`src/rtl/sysid_ctrl_pkg.sv`:
```
// Shared types and constants for the system-ID check sequencer.
// State encoding, slave address values and the counter width.
package sysid_ctrl_pkg;

  typedef enum logic [2:0] {
    SETTLE = 3'd0,
    RD_ID  = 3'd1,
    RD_TS  = 3'd2,
    CMP    = 3'd3,
    IDLE   = 3'd4
  } state_e;

  localparam logic SYSID_ADDR_ID = 1'b0;
  localparam logic SYSID_ADDR_TS = 1'b1;
  localparam int   CNT_W         = 16;

  function automatic logic [7:0] sat_inc(input logic [7:0] v);
    return (v == 8'hff) ? v : v + 8'd1;
  endfunction

endpackage

```
`src/rtl/sysid_ctrl_timer.sv`:
```
// Loadable down-counter with zero flag.
// Load wins over enable; the count parks at zero.
module sysid_ctrl_timer
  import sysid_ctrl_pkg::*;
#(
  parameter logic [CNT_W-1:0] RST_VAL = '0
) (
  input  logic             clk,
  input  logic             rst_n,
  input  logic             i_load,
  input  logic [CNT_W-1:0] i_load_val,
  input  logic             i_en,
  output logic             o_zero
);

  logic [CNT_W-1:0] r_cnt;

  always_ff @(posedge clk or negedge rst_n) begin
    if (!rst_n) begin
      r_cnt <= RST_VAL;
    end else if (i_load) begin
      r_cnt <= i_load_val;
    end else if (i_en && (r_cnt != '0)) begin
      r_cnt <= r_cnt - CNT_W'(1);
    end
  end

  assign o_zero = (r_cnt == '0);

endmodule

```
`src/rtl/sysid_check_ctrl.sv`:
```
// Reads ID and timestamp from the system-ID slave and checks them.
// Runs once after reset, then on start or periodic timer expiry.
module sysid_check_ctrl
  import sysid_ctrl_pkg::*;
#(
  parameter logic [31:0] EXP_ID     = 32'd0,
  parameter logic [31:0] EXP_TS     = 32'd1537779467,
  parameter int unsigned READ_LAT   = 1,
  parameter int unsigned SETTLE_CYC = 16,
  parameter int unsigned PERIOD     = 0
) (
  input  logic        clock,
  input  logic        reset_n,
  input  logic        start,
  output logic        sysid_address,
  input  logic [31:0] sysid_readdata,
  output logic        busy,
  output logic        done,
  output logic        pass,
  output logic        id_err,
  output logic        ts_err,
  output logic [31:0] id_value,
  output logic [31:0] ts_value,
  output logic [7:0]  check_count
);

  localparam logic [CNT_W-1:0] LAT_LD = CNT_W'(READ_LAT - 1);
  localparam logic [CNT_W-1:0] SET_LD = CNT_W'(SETTLE_CYC - 1);

  state_e      r_state;
  logic        r_addr;
  logic        r_busy;
  logic        r_done;
  logic        r_pass;
  logic        r_id_err;
  logic        r_ts_err;
  logic [31:0] r_id;
  logic [31:0] r_ts;
  logic [7:0]  r_cnt;

  logic w_tmr_load;
  logic w_tmr_en;
  logic w_tmr_zero;
  logic w_expire;
  logic w_launch;

  assign w_launch = (r_state == IDLE) && (start || w_expire);

  always_comb begin
    w_tmr_load = 1'b0;
    w_tmr_en   = 1'b0;
    unique case (r_state)
      SETTLE, RD_ID, RD_TS: begin
        w_tmr_load = w_tmr_zero;
        w_tmr_en   = !w_tmr_zero;
      end
      IDLE:    w_tmr_load = w_launch;
      default: ;
    endcase
  end

  // One counter serves the settle wait and both read-latency waits
  sysid_ctrl_timer #(
    .RST_VAL(SET_LD)
  ) u_tmr (
    .clk       (clock),
    .rst_n     (reset_n),
    .i_load    (w_tmr_load),
    .i_load_val(LAT_LD),
    .i_en      (w_tmr_en),
    .o_zero    (w_tmr_zero)
  );

  if (PERIOD > 0) begin : g_period
    localparam logic [CNT_W-1:0] PER_LD = CNT_W'(PERIOD - 1);
    logic w_per_zero;
    sysid_ctrl_timer #(
      .RST_VAL(PER_LD)
    ) u_per (
      .clk       (clock),
      .rst_n     (reset_n),
      .i_load    (r_state != IDLE),
      .i_load_val(PER_LD),
      .i_en      (1'b1),
      .o_zero    (w_per_zero)
    );
    assign w_expire = w_per_zero;
  end else begin : g_noper
    assign w_expire = 1'b0;
  end

  always_ff @(posedge clock or negedge reset_n) begin
    if (!reset_n) begin
      r_state  <= SETTLE;
      r_addr   <= SYSID_ADDR_ID;
      r_busy   <= 1'b0;
      r_done   <= 1'b0;
      r_pass   <= 1'b0;
      r_id_err <= 1'b0;
      r_ts_err <= 1'b0;
      r_id     <= '0;
      r_ts     <= '0;
      r_cnt    <= '0;
    end else begin
      r_done <= 1'b0;
      case (r_state)
        SETTLE: begin
          r_busy <= 1'b1;
          if (w_tmr_zero) r_state <= RD_ID;
        end
        RD_ID: begin
          if (w_tmr_zero) begin
            r_id    <= sysid_readdata;
            r_addr  <= SYSID_ADDR_TS;
            r_state <= RD_TS;
          end
        end
        RD_TS: begin
          if (w_tmr_zero) begin
            r_ts    <= sysid_readdata;
            r_addr  <= SYSID_ADDR_ID;
            r_state <= CMP;
          end
        end
        CMP: begin
          r_id_err <= (r_id != EXP_ID);
          r_ts_err <= (r_ts != EXP_TS);
          r_pass   <= (r_id == EXP_ID) && (r_ts == EXP_TS);
          r_done   <= 1'b1;
          r_cnt    <= sat_inc(r_cnt);
          r_busy   <= 1'b0;
          r_state  <= IDLE;
        end
        IDLE: begin
          if (w_launch) begin
            r_busy  <= 1'b1;
            r_state <= RD_ID;
          end
        end
        default: begin
          r_addr  <= SYSID_ADDR_ID;
          r_state <= SETTLE;
        end
      endcase
    end
  end

  assign sysid_address = r_addr;
  assign busy          = r_busy;
  assign done          = r_done;
  assign pass          = r_pass;
  assign id_err        = r_id_err;
  assign ts_err        = r_ts_err;
  assign id_value      = r_id;
  assign ts_value      = r_ts;
  assign check_count   = r_cnt;

endmodule

```
`config.mk`:
```
export PLATFORM = ihp-sg13g2
export DESIGN_NAME = sysid_check_ctrl
export DESIGN_NICKNAME = d
export VERILOG_FILES = /design/src/rtl/sysid_ctrl_pkg.sv /design/src/rtl/sysid_ctrl_timer.sv /design/src/rtl/sysid_check_ctrl.sv
export SDC_FILE = /design/constraint.sdc
export NUM_CORES = 1
export LEC_CHECK = 0
export ABC_AREA = 1
export BUFFER_PORTS_ARGS = -buffer_cell sg13g2_buf_2
export CELL_PAD_IN_SITES_DETAIL_PLACEMENT = 0
export CELL_PAD_IN_SITES_GLOBAL_PLACEMENT = 1
export CORE_ASPECT_RATIO = 1.25
export CORE_MARGIN = 35
export CORE_UTILIZATION = 45
export CTS_CLUSTER_SIZE = 4
export DETAILED_ROUTE_END_ITERATION = 8
export HOLD_SLACK_MARGIN = 0.12
export PLACE_DENSITY_LB_ADDON = 0.1
export SLEW_MARGIN = 25
export SYNTH_ARGS = -nofsm -noshare
export SYNTH_HDL_FRONTEND = slang
export SYNTH_SLANG_ARGS = --single-unit
export TNS_END_PERCENT = 10
```
`constraint.sdc`:
```
create_clock -name clock -period 2.82 [get_ports clock]
set_input_delay 0.141 -clock clock [delete_from_list [all_inputs] [get_ports clock]]
set_output_delay 0.141 -clock clock [all_outputs]
set_load 0.01 [all_outputs]
```
==> results.toml, run 1 <==
[outcome]
status = "finished, violations left"
violations = "max-fanout violations"

[clock_network]
cts_buffer_depth = 2
clkLatencyLatePin_ps = 300
clkTransAtPathRegs_ps = 30
cts.sinks = 97
cts_resized = 0
postCtsSetupBuffers = 0
cts_buffers = 17
htreeDepth = 4
cts_tree = "built"
clk_root_buffer_cell = "buf_8"

[worst_setup_path]
r2r_setup_slack_ps = 1070
arrival_ps = 1910
critPathRequiredTime_ps = 2980
start_kind = "register"
path_max_fanout = 8
path_class = "register to register"
setup.worst_path.end_class = "register"

[place]
gp_congestion = 0.550
io_buffers = 112
dp_cells = 563
dp_slack_ps = 1110
dpl.hpwl_mm = 14.0

[detailed_routing]
drc = 0
ant_nets = 0
routed_via_density = 5.44
drt_pass1_iterations = 4
vias = 3423
first_iter_violations = 151
routedWlPerCell_um = 27.5
routed_wl_mm = 17.3

[power_and_ir_drop]
peakVddDrop_v = 0.00707
p_leak_nw = 458
power.density_nw_per_um2 = 305

[yosys]
yosys_most_used_dff = "dfrbpq_1"
ys_seq_area_frac = 0.629
synth_top_area_frac = 0.629
synth_area_leaders = "dfrbpq_1 63%, o21ai_1 9.2%, nand2_1 9.0%, inv_1 3.5%, a21oi_1 1.8%"
syn_area_per_cell_um2 = 17.6
ys_ff_latch = 97
synth.distinct_cells = 26
ys.warnings.count = 1
synth_area_leader_cell = "dfrbpq_1"
synthCells = 430
syn_area_um2 = 7560
syn-num-nets = 465

[sta]
rsz0062_at_grt = "false"
period_share = 0.619
drv_fanout = 1
final-hold-violation-count = 0
min_period_ps = 1750
max_slew_margin = 0.885
setup_violations = 0
max_freq_mhz = 573
tightest_slew_ps = 289
setup_tns_ps = 0
setup_slack_ps = 1070
fin_skew_ps = 12.2
drv_slew = 0

[grt]
grt_pass1_vias = 3527
grt_max_degree = 17
grt_first_pass_wirelength_mm = 25.2
grt.overflow.total = 0
grt_util_all_layers = 0.0584
antenna_found_initial = 0

[floorplanning]
die_x_um = 186
io_pins = 113
dieArea_um2 = 39900
initial_utilization = 0.467
num_rows = 37
tapCellCount = 0
fp.dieH_um = 215
core_um2 = 16200

[layout]
final_cells = 629
fillers = 851
antenna_cells = 0
fin_nets = 651
finalCoreUtilization = 0.621
areaGrowthSynthToFinish_pct = 32.9
drive_above_1_share = 0.219

[run]
maxCapViolations = 0

[worst_hold_path]
hold_path.class = "register to register"
[where the power goes]
part	total, mW	internal [mW]	switching, mW
Clock	1.28	0.865	0.410
Combinational	0.0778	0.0424	0.0353
Sequential	1.70	1.70	0
Total	3.06	2.61	0.446
[repair_timing]
| action | in CTS | in global routing |
|---|---|---|
| hold endpoints to repair | 68 | 0 |
| endpoints found under the setup margin | 0 | 0 |
| hold buffers | 34 | 0 |
[through the flow]
stage          hold slack, ps  power, mW  area [um^2]
6_report                  290       3.06        10000
5_1_grt                   306       3.13        10000
4_1_cts                   293       3.07        10000
3_5_place_dp              285       1.77         8650
3_3_place_gp              280       1.77         8650
2_1_floorplan             238       1.73         7560
[metal layers]
metal,track usage,wire [um],up-vias
Metal1,-,-,1876
Metal2,0.151,9900,1514
Metal3,0.0887,7200,33
Metal4,0,173,0
Metal5,0,0,-
[synth_stat cells (4+ instances only)]
master and number:
buf_4 9, buf_2 4, nand4_1 7, o21ai_1 77
nor2b_1 9, dfrbpq_1 97, and2_1 6, nor3_1 4
nand3_1 6, nor2_1 17, nand2_1 94, nor4_1 10
inv_1 48, a21oi_1 15, xnor2_1 4, nand2b_1 5
[worst max-delay path, cell delays in order, from the launching register on]
cell and delay [ps]:
dfrbpq_1 190, nand2_1 80, nor2_1 120, nand3_1 170, nor3_2 170, nand4_1 300, buf_1 180, buf_1 140
buf_1 160, o21ai_1 110
[cell type report]
class / instances / area [um^2] / share of cell area
clock buffer: 17 / 749 / 0.0746
clock inverter: 15 / 81.6 / 0.00813
inverter: 48 / 261 / 0.0260
multi-input combinational: 270 / 2360 / 0.235
sequential: 97 / 4750 / 0.473
timing repair buffer: 182 / 1830 / 0.183
[kinds of logic (layout without fill, tap and decap cells)]
group           Yosys count  count (layout)  synth area share
compound gates           94              94             0.114
simple gates            171             171             0.189
flops                    97              97             0.629
xor+xnor                  5               5           0.00960
buf+inv                  63             262            0.0586
[layout by cell type, fill, tap and decap left out]
cell type	instances
nand3_1	6
o21ai_1	77
buf_16	16
buf_1	35
dlygate4sd3_1	34
or2_1	1
nor3_2	3
a22oi_1	1
buf_2	113
a21oi_1	15
nor4_1	10
xor2_1	1
buf_8	1
nor2_1	17
nor2b_1	9
a21o_1	1
nand4_1	7
and2_1	6
or4_1	3
nand2b_1	5
dfrbpq_1	97
nor3_1	4
nand2_1	94
xnor2_1	4
nand3b_1	1
inv_1	63
nor2_2	2
nand2_2	3
[path summary, 6_finish.rpt]
check,from,endpoint,depth (start not counted)
max,u_tmr.r_cnt[0],ts_value[15],9
min,check_count[2],check_count[2],1
max reg2reg,u_tmr.r_cnt[0],ts_value[15],9
min reg2reg,check_count[2],check_count[2],1
max in group asynchronous,reset_n,id_value[28],6
min in group asynchronous,reset_n,id_value[11],2
[sequential cells by signal, indices dropped and copies added, names as in the netlist]
name	count
pass	1
check_count	8
u_tmr.r_cnt	16
id_value	32
busy	1
done	1
ts_value	32
r_state	3
ts_err	1
id_err	1
sysid_address	1
No activity file was read; power rests on OpenSTA's default activity.
==> run 2: changes to the inputs <==
ABC_AREA = 0   (was 1)
CORE_UTILIZATION = 40   (was 45)
clock period = 1.5 ns   (was 2.82 ns; I/O delays follow)
==> run 2 against run 1 <==
Effect of this change:
- the flow still finishes with violations (max-fanout violations)
- critical path depth down 4
- non-clock buffer count up 2
- final cell count down 15%
- hold slack better by 1.8 ps
- core utilization down 7.8 points
- routed wire length up 5.4%
- register-to-register slack worse by 1000 ps
- clock skew down 4.7 ps
- critical path type unchanged
- critical endpoint is now ts_value[7]
- highest routed layer unchanged
==> results.toml, run 2 <==
[outcome]
violations = "max-fanout violations"
status = "finished, violations left"

[run]
maxCapViolations = 0

[sta]
period_share = 0.962
drv_fanout = 1
max_freq_mhz = 693
tightest_slew_ps = 338
setup_tns_ps = 0
setup_violations = 0
min_period_ps = 1440
fin_skew_ps = 7.44
max_slew_margin = 0.865
rsz0062_at_grt = "false"
drv_slew = 0
final-hold-violation-count = 0
hold_slack_ps = 292

[floorplanning]
num_rows = 40
initial_utilization = 0.412
core_um2 = 18700
die_x_um = 194
fp.dieH_um = 225
io_pins = 113
dieArea_um2 = 43700
tapCellCount = 0

[clock_network]
clkTransAtPathRegs_ps = 30
postCtsSetupBuffers = 0
htreeDepth = 4
cts_buffers = 17
cts_tree = "built"
cts.sinks = 97
clk_root_buffer_cell = "buf_8"
cts_buffer_depth = 2
clkLatencyLatePin_ps = 300

[detailed_routing]
wl_metal3_mm = 8.79
drc = 0
metal2Wirelength_mm = 9.09
ant_nets = 0
dr_wl_metal4_um = 323
routed_via_density = 5.92
vias = 3172
drt_pass1_iterations = 4
routed_wl_mm = 18.2
routedWlPerCell_um = 33.9
first_iter_violations = 108

[yosys]
syn_area_per_cell_um2 = 23.2
yosys_most_used_dff = "dfrbpq_1"
yosysMostFrequentCell = "dfrbpq_1"
syn_area_um2 = 7710
ys_top_cells_by_count = "97 x dfrbpq_1, 62 x mux2_1, 21 x o21ai_1"
synth.distinct_cells = 33
synth_top_area_frac = 0.617
synthCells = 332
ys.warnings.count = 1
syn-num-nets = 367
ys_seq_area_frac = 0.617
synth_area_leaders = "dfrbpq_1 62%, mux2_1 15%, o21ai_1 2.5%, nor4_1 2.4%, a21oi_1 2.0%"
synth_area_leader_cell = "dfrbpq_1"
ys_ff_latch = 97

[layout]
final_common_cell = "buf_2"
areaGrowthSynthToFinish_pct = 31.8
antenna_cells = 0
fin_nets = 558
final_cell_mix = "118 x buf_2, 97 x dfrbpq_1, 62 x mux2_1, 34 x dlygate4sd3_1, 29 x inv_1"
drive_above_1_share = 0.269
fillers = 988

[worst_hold_path]
min_from = "ts_err"
hold_path.class = "register to register"
whs_path_depth = 2
whs_endpoint = "ts_err"

[power_and_ir_drop]
power.density_nw_per_um2 = 613
clock_power_share = 0.389
comb_power_share = 0.045
peakVddDrop_v = 0.0118
p_leak_nw = 618
p_int_mw = 5.27
switchingPower_mw = 0.963
swShare = 0.155
share_seq_of_total_power = 0.566

[grt]
grt_first_pass_wirelength_mm = 26.2
grt.overflow.total = 0
grt_util_all_layers = 0.0552
grt_pass1_vias = 3446
use_metal3 = 0.0955
busiest_layer = "Metal2"
use_metal2 = 0.128
grtUsagemetal4 = 0
antenna_found_initial = 0
grt_max_degree = 17

[worst_setup_path]
path_class = "register to register"
setup.worst_path.end_class = "register"
arrival_ps = 1630
r2r_setup_slack_ps = 60
critPathRequiredTime_ps = 1680
startpoint = "u_tmr.r_cnt[10]"
r2r-end = "ts_value[7]"
reg2reg_from = "u_tmr.r_cnt[10]"
start_kind = "register"
r2r_cells = 5
path_max_fanout = 8

[place]
io_buffers = 112
dpl.hpwl_mm = 14.7
gp_congestion = 0.556
run 2: cell types whose count changed in the layout (fill, tap and decap cells not counted), moves of 4 or more:
cell / before / now
nand2_1: 94 / 15
mux2_1: 0 / 62
o21ai_1: 77 / 21
inv_1: 63 / 29
nor2_1: 17 / 8
buf_1: 35 / 28
nor4_1: 10 / 17
buf_2: 113 / 118
nor2b_1: 9 / 4
a21o_1: 1 / 5
and4_1: 0 / 4
run 2: logic make-up (layout without fill, tap and decap cells):
logic type | after synthesis | after routing | share of synthesized area
AOI/OAI and AO/OA | 47 | 47 | 0.0591
buffers and inverters | 26 | 230 | 0.0457
and+or+nand+nor | 93 | 93 | 0.118
muxes | 64 | 64 | 0.151
xor gates and xnor gates | 5 | 5 | 0.00942
DFF | 97 | 97 | 0.617
run 2: through the flow:
stage               total power, mW  worst slack (ps)  cells   util  area [um^2]
floorplan                      3.61               168    332      -         7710
global placement               3.79               104    470  0.468         8770
detailed placement             3.79              46.9    470  0.468         8770
CTS                            6.28              41.8    536  0.542        10200
global route                   6.41              3.52    536  0.543        10200
finish                         6.23              57.2    536  0.543        10200
run 2: how the worst max path moves through the flow:
stage,to,slack (ps),cells after the start
global placement,ts_value[17],100,5
floorplan,ts_value[13],170,7
finish,ts_value[7],60,5
CTS,ts_value[7],40,5
global route,id_value[26],4,7
detailed placement,ts_value[4],50,5
run 2: area by class of cell:
| cell class | instances | area (um^2) | share of cell area |
|---|---|---|---|
| flip-flops and latches | 97 | 4750 | 0.468 |
| repair buffers | 184 | 1900 | 0.187 |
| clock buffers | 17 | 749 | 0.0738 |
| inverters | 14 | 76.2 | 0.00750 |
| clock inverters | 15 | 81.6 | 0.00804 |
| multi-input cells | 209 | 2610 | 0.256 |
run 2: worst max-delay path: stages (launching register included):
cell and delay [ps]:
dfrbpq_1 200, or3_1 210, or4_1 280, or4_2 310, buf_2 180, mux2_1 150
run 2: per-layer routing:
| layer | part of all wire | vias to the layer above |
|---|---|---|
| Metal5 | 0 | - |
| Metal4 | 0.018 | 0 |
| Metal3 | 0.48 | 21 |
| Metal2 | 0.50 | 1478 |
| Metal1 | - | 1673 |
run 2: what timing repair did:
item | CTS | global route
gates resized for setup | 0 | 2
hold buffers | 34 | 0
endpoints found under the setup margin | 0 | 10
hold endpoints to repair | 70 | 0
run 2: power groups by stage:
stage / Sequential [mW] / Clock, mW / Combinational (mW)
2_1_floorplan: 3.56 / 0 / 0.0456
3_3_place_gp: 3.55 / 0 / 0.234
3_5_place_dp: 3.56 / 0 / 0.235
4_1_cts: 3.53 / 2.46 / 0.289
5_1_grt: 3.54 / 2.56 / 0.308
6_report: 3.53 / 2.42 / 0.283
==> run 3: changes to the inputs <==
RECOVER_POWER = 25   (was unset)
SKIP_LAST_GASP = 1   (was unset)
==> run 3 against run 2 <==
Effect of this change:
- the flow still finishes with violations (max-fanout violations)
- critical endpoint is now ts_value[31]
- sequential share of layout area up 0.37 points
- critical path depth unchanged
- highest routed layer unchanged
- flip-flop and latch count unchanged
- clock power about the same
- clock skew up 1.3 ps
- core utilization down 0.43 points
- critical path type unchanged
- final cell count unchanged
- maximum frequency down 1.6%
- count of clock-buffer cells in the layout unchanged
- die area unchanged
==> results.toml, run 3 (synthesized netlist as in run 2, its figures left out) <==
[grt]
grt.overflow.total = 0
grt_max_degree = 17
grt_first_pass_wirelength_mm = 26.2
grtUsagemetal4 = 0
grt_util_all_layers = 0.0552
grt_pass1_vias = 3446
use_metal3 = 0.0955
use_metal2 = 0.128
busiest_layer = "Metal2"
antenna_found_initial = 0

[sta]
max_slew_margin = 0.873
drv_slew = 0
min_period_ps = 1470
tightest_slew_ps = 318
setup_violations = 0
period_share = 0.978
max_freq_mhz = 682
final-hold-violation-count = 0
drv_fanout = 1
fin_skew_ps = 8.77
hold_slack_ps = 291
rsz0062_at_grt = "true"
setup_tns_ps = 0
setup_slack_ps = 33.3

[layout]
fin_nets = 558
drive_above_1_share = 0.187
multiInputGateArea_um2 = 2610
final_common_cell = "dfrbpq_1"
fillers = 1003
regArea_um2 = 4750
finalCoreUtilization = 0.538
final_area_um2 = 10100
antenna_cells = 0
areaGrowthSynthToFinish_pct = 30.8
final_cell_mix = "97 x dfrbpq_1, 74 x buf_2, 72 x buf_1, 62 x mux2_1, 34 x dlygate4sd3_1"
final_cells = 536

[worst_hold_path]
hold_path.class = "register to register"
whs_path_depth = 2

[worst_setup_path]
endpoint = "ts_value[31]"
start_kind = "register"
path_cells = "or3_1 -> or4_1 -> or4_2 -> buf_1 -> mux2_1"
path_class = "register to register"
cpPeakStageDelay_ps = 320
arrival_ps = 1650
startpoint = "u_tmr.r_cnt[10]"
critPathRequiredTime_ps = 1680
r2r_cells = 5
slowest_stage = "or4_2"
setup.worst_path.end_class = "register"
r2r-end = "ts_value[31]"
reg2reg_from = "u_tmr.r_cnt[10]"
r2r_setup_slack_ps = 30
path_max_fanout = 7

[floorplanning]
io_pins = 113
num_rows = 40
core_um2 = 18700
dieArea_um2 = 43700
tapCellCount = 0
initial_utilization = 0.412
fp.dieH_um = 225
die_x_um = 194

[outcome]
status = "finished, violations left"
violations = "max-fanout violations"

[clock_network]
cts_tree = "built"
clkTransAtPathRegs_ps = 30
htreeDepth = 4
cts.sinks = 97
clkLatencyLatePin_ps = 300
cts_buffer_depth = 2
cts_buffers = 17
clk_root_buffer_cell = "buf_8"

[detailed_routing]
drc = 0
ant_nets = 0
dr_wl_metal4_um = 155
drt_pass1_iterations = 4
vias = 3153
metal2Wirelength_mm = 9.27
first_iter_violations = 90
routedWlPerCell_um = 33.9
routed_via_density = 5.88
wl_metal3_mm = 8.73
routed_wl_mm = 18.2

[place]
placed_cell_area_um2 = 8770
io_buffers = 112
gp_congestion = 0.556
dpl.hpwl_mm = 14.7
dp_slack_ps = 46.9
dp_cells = 470

[run]
maxCapViolations = 0

[power_and_ir_drop]
power_mw = 6.22
power.density_nw_per_um2 = 617
p_leak_nw = 619
peakVddDrop_v = 0.0118
## run 3: changes by cell type in the layout (fill, tap and decap cells not counted)
cell	previous run	this run
buf_1	28	72
buf_2	118	74
## run 3: layout make-up
cell class,instances,area share
Sequential cell,97,0.471
Clock inverter,15,0.00810
Clock buffer,17,0.0743
Timing Repair Buffer,184,0.180
Multi-Input combinational cell,209,0.258
Inverter,14,0.00756
## run 3: repair_timing
action | in CTS | in global routing
endpoints found under the hold margin | 70 | 0
setup endpoints to repair | 0 | 10
setup buffers | 0 | 0
hold buffers | 34 | 0
gates resized for setup | 0 | 1
## run 3: worst min path at each step
stage                    startpoint               to  slack [ps]
detailed placement           ts_err           ts_err         280
CTS                          ts_err           ts_err         290
global placement             ts_err           ts_err         270
finish                       id_err           id_err         290
global route        u_tmr.r_cnt[15]  u_tmr.r_cnt[15]         300
floorplan                   reset_n             busy         170
## run 3: critical path: cells and delay by family (launching register included)
kind | cells | cell delay (ps)
simple gates | 3 | 810
mux | 1 | 170
buf+inv | 1 | 180
flops | 1 | 200
## run 3: routing by layer
metal | vias to the layer above | share of wire
Metal3 | 12 | 0.48
Metal1 | 1677 | -
Metal5 | - | 0
Metal2 | 1464 | 0.51
Metal4 | 0 | 0.0085
## run 3: report_power, final
part / switching [mW] / total, mW / internal (mW)
registers: 0.0438 / 3.53 / 3.48
logic: 0.123 / 0.273 / 0.150
clock network: 0.796 / 2.42 / 1.63
total: 0.963 / 6.22 / 5.26
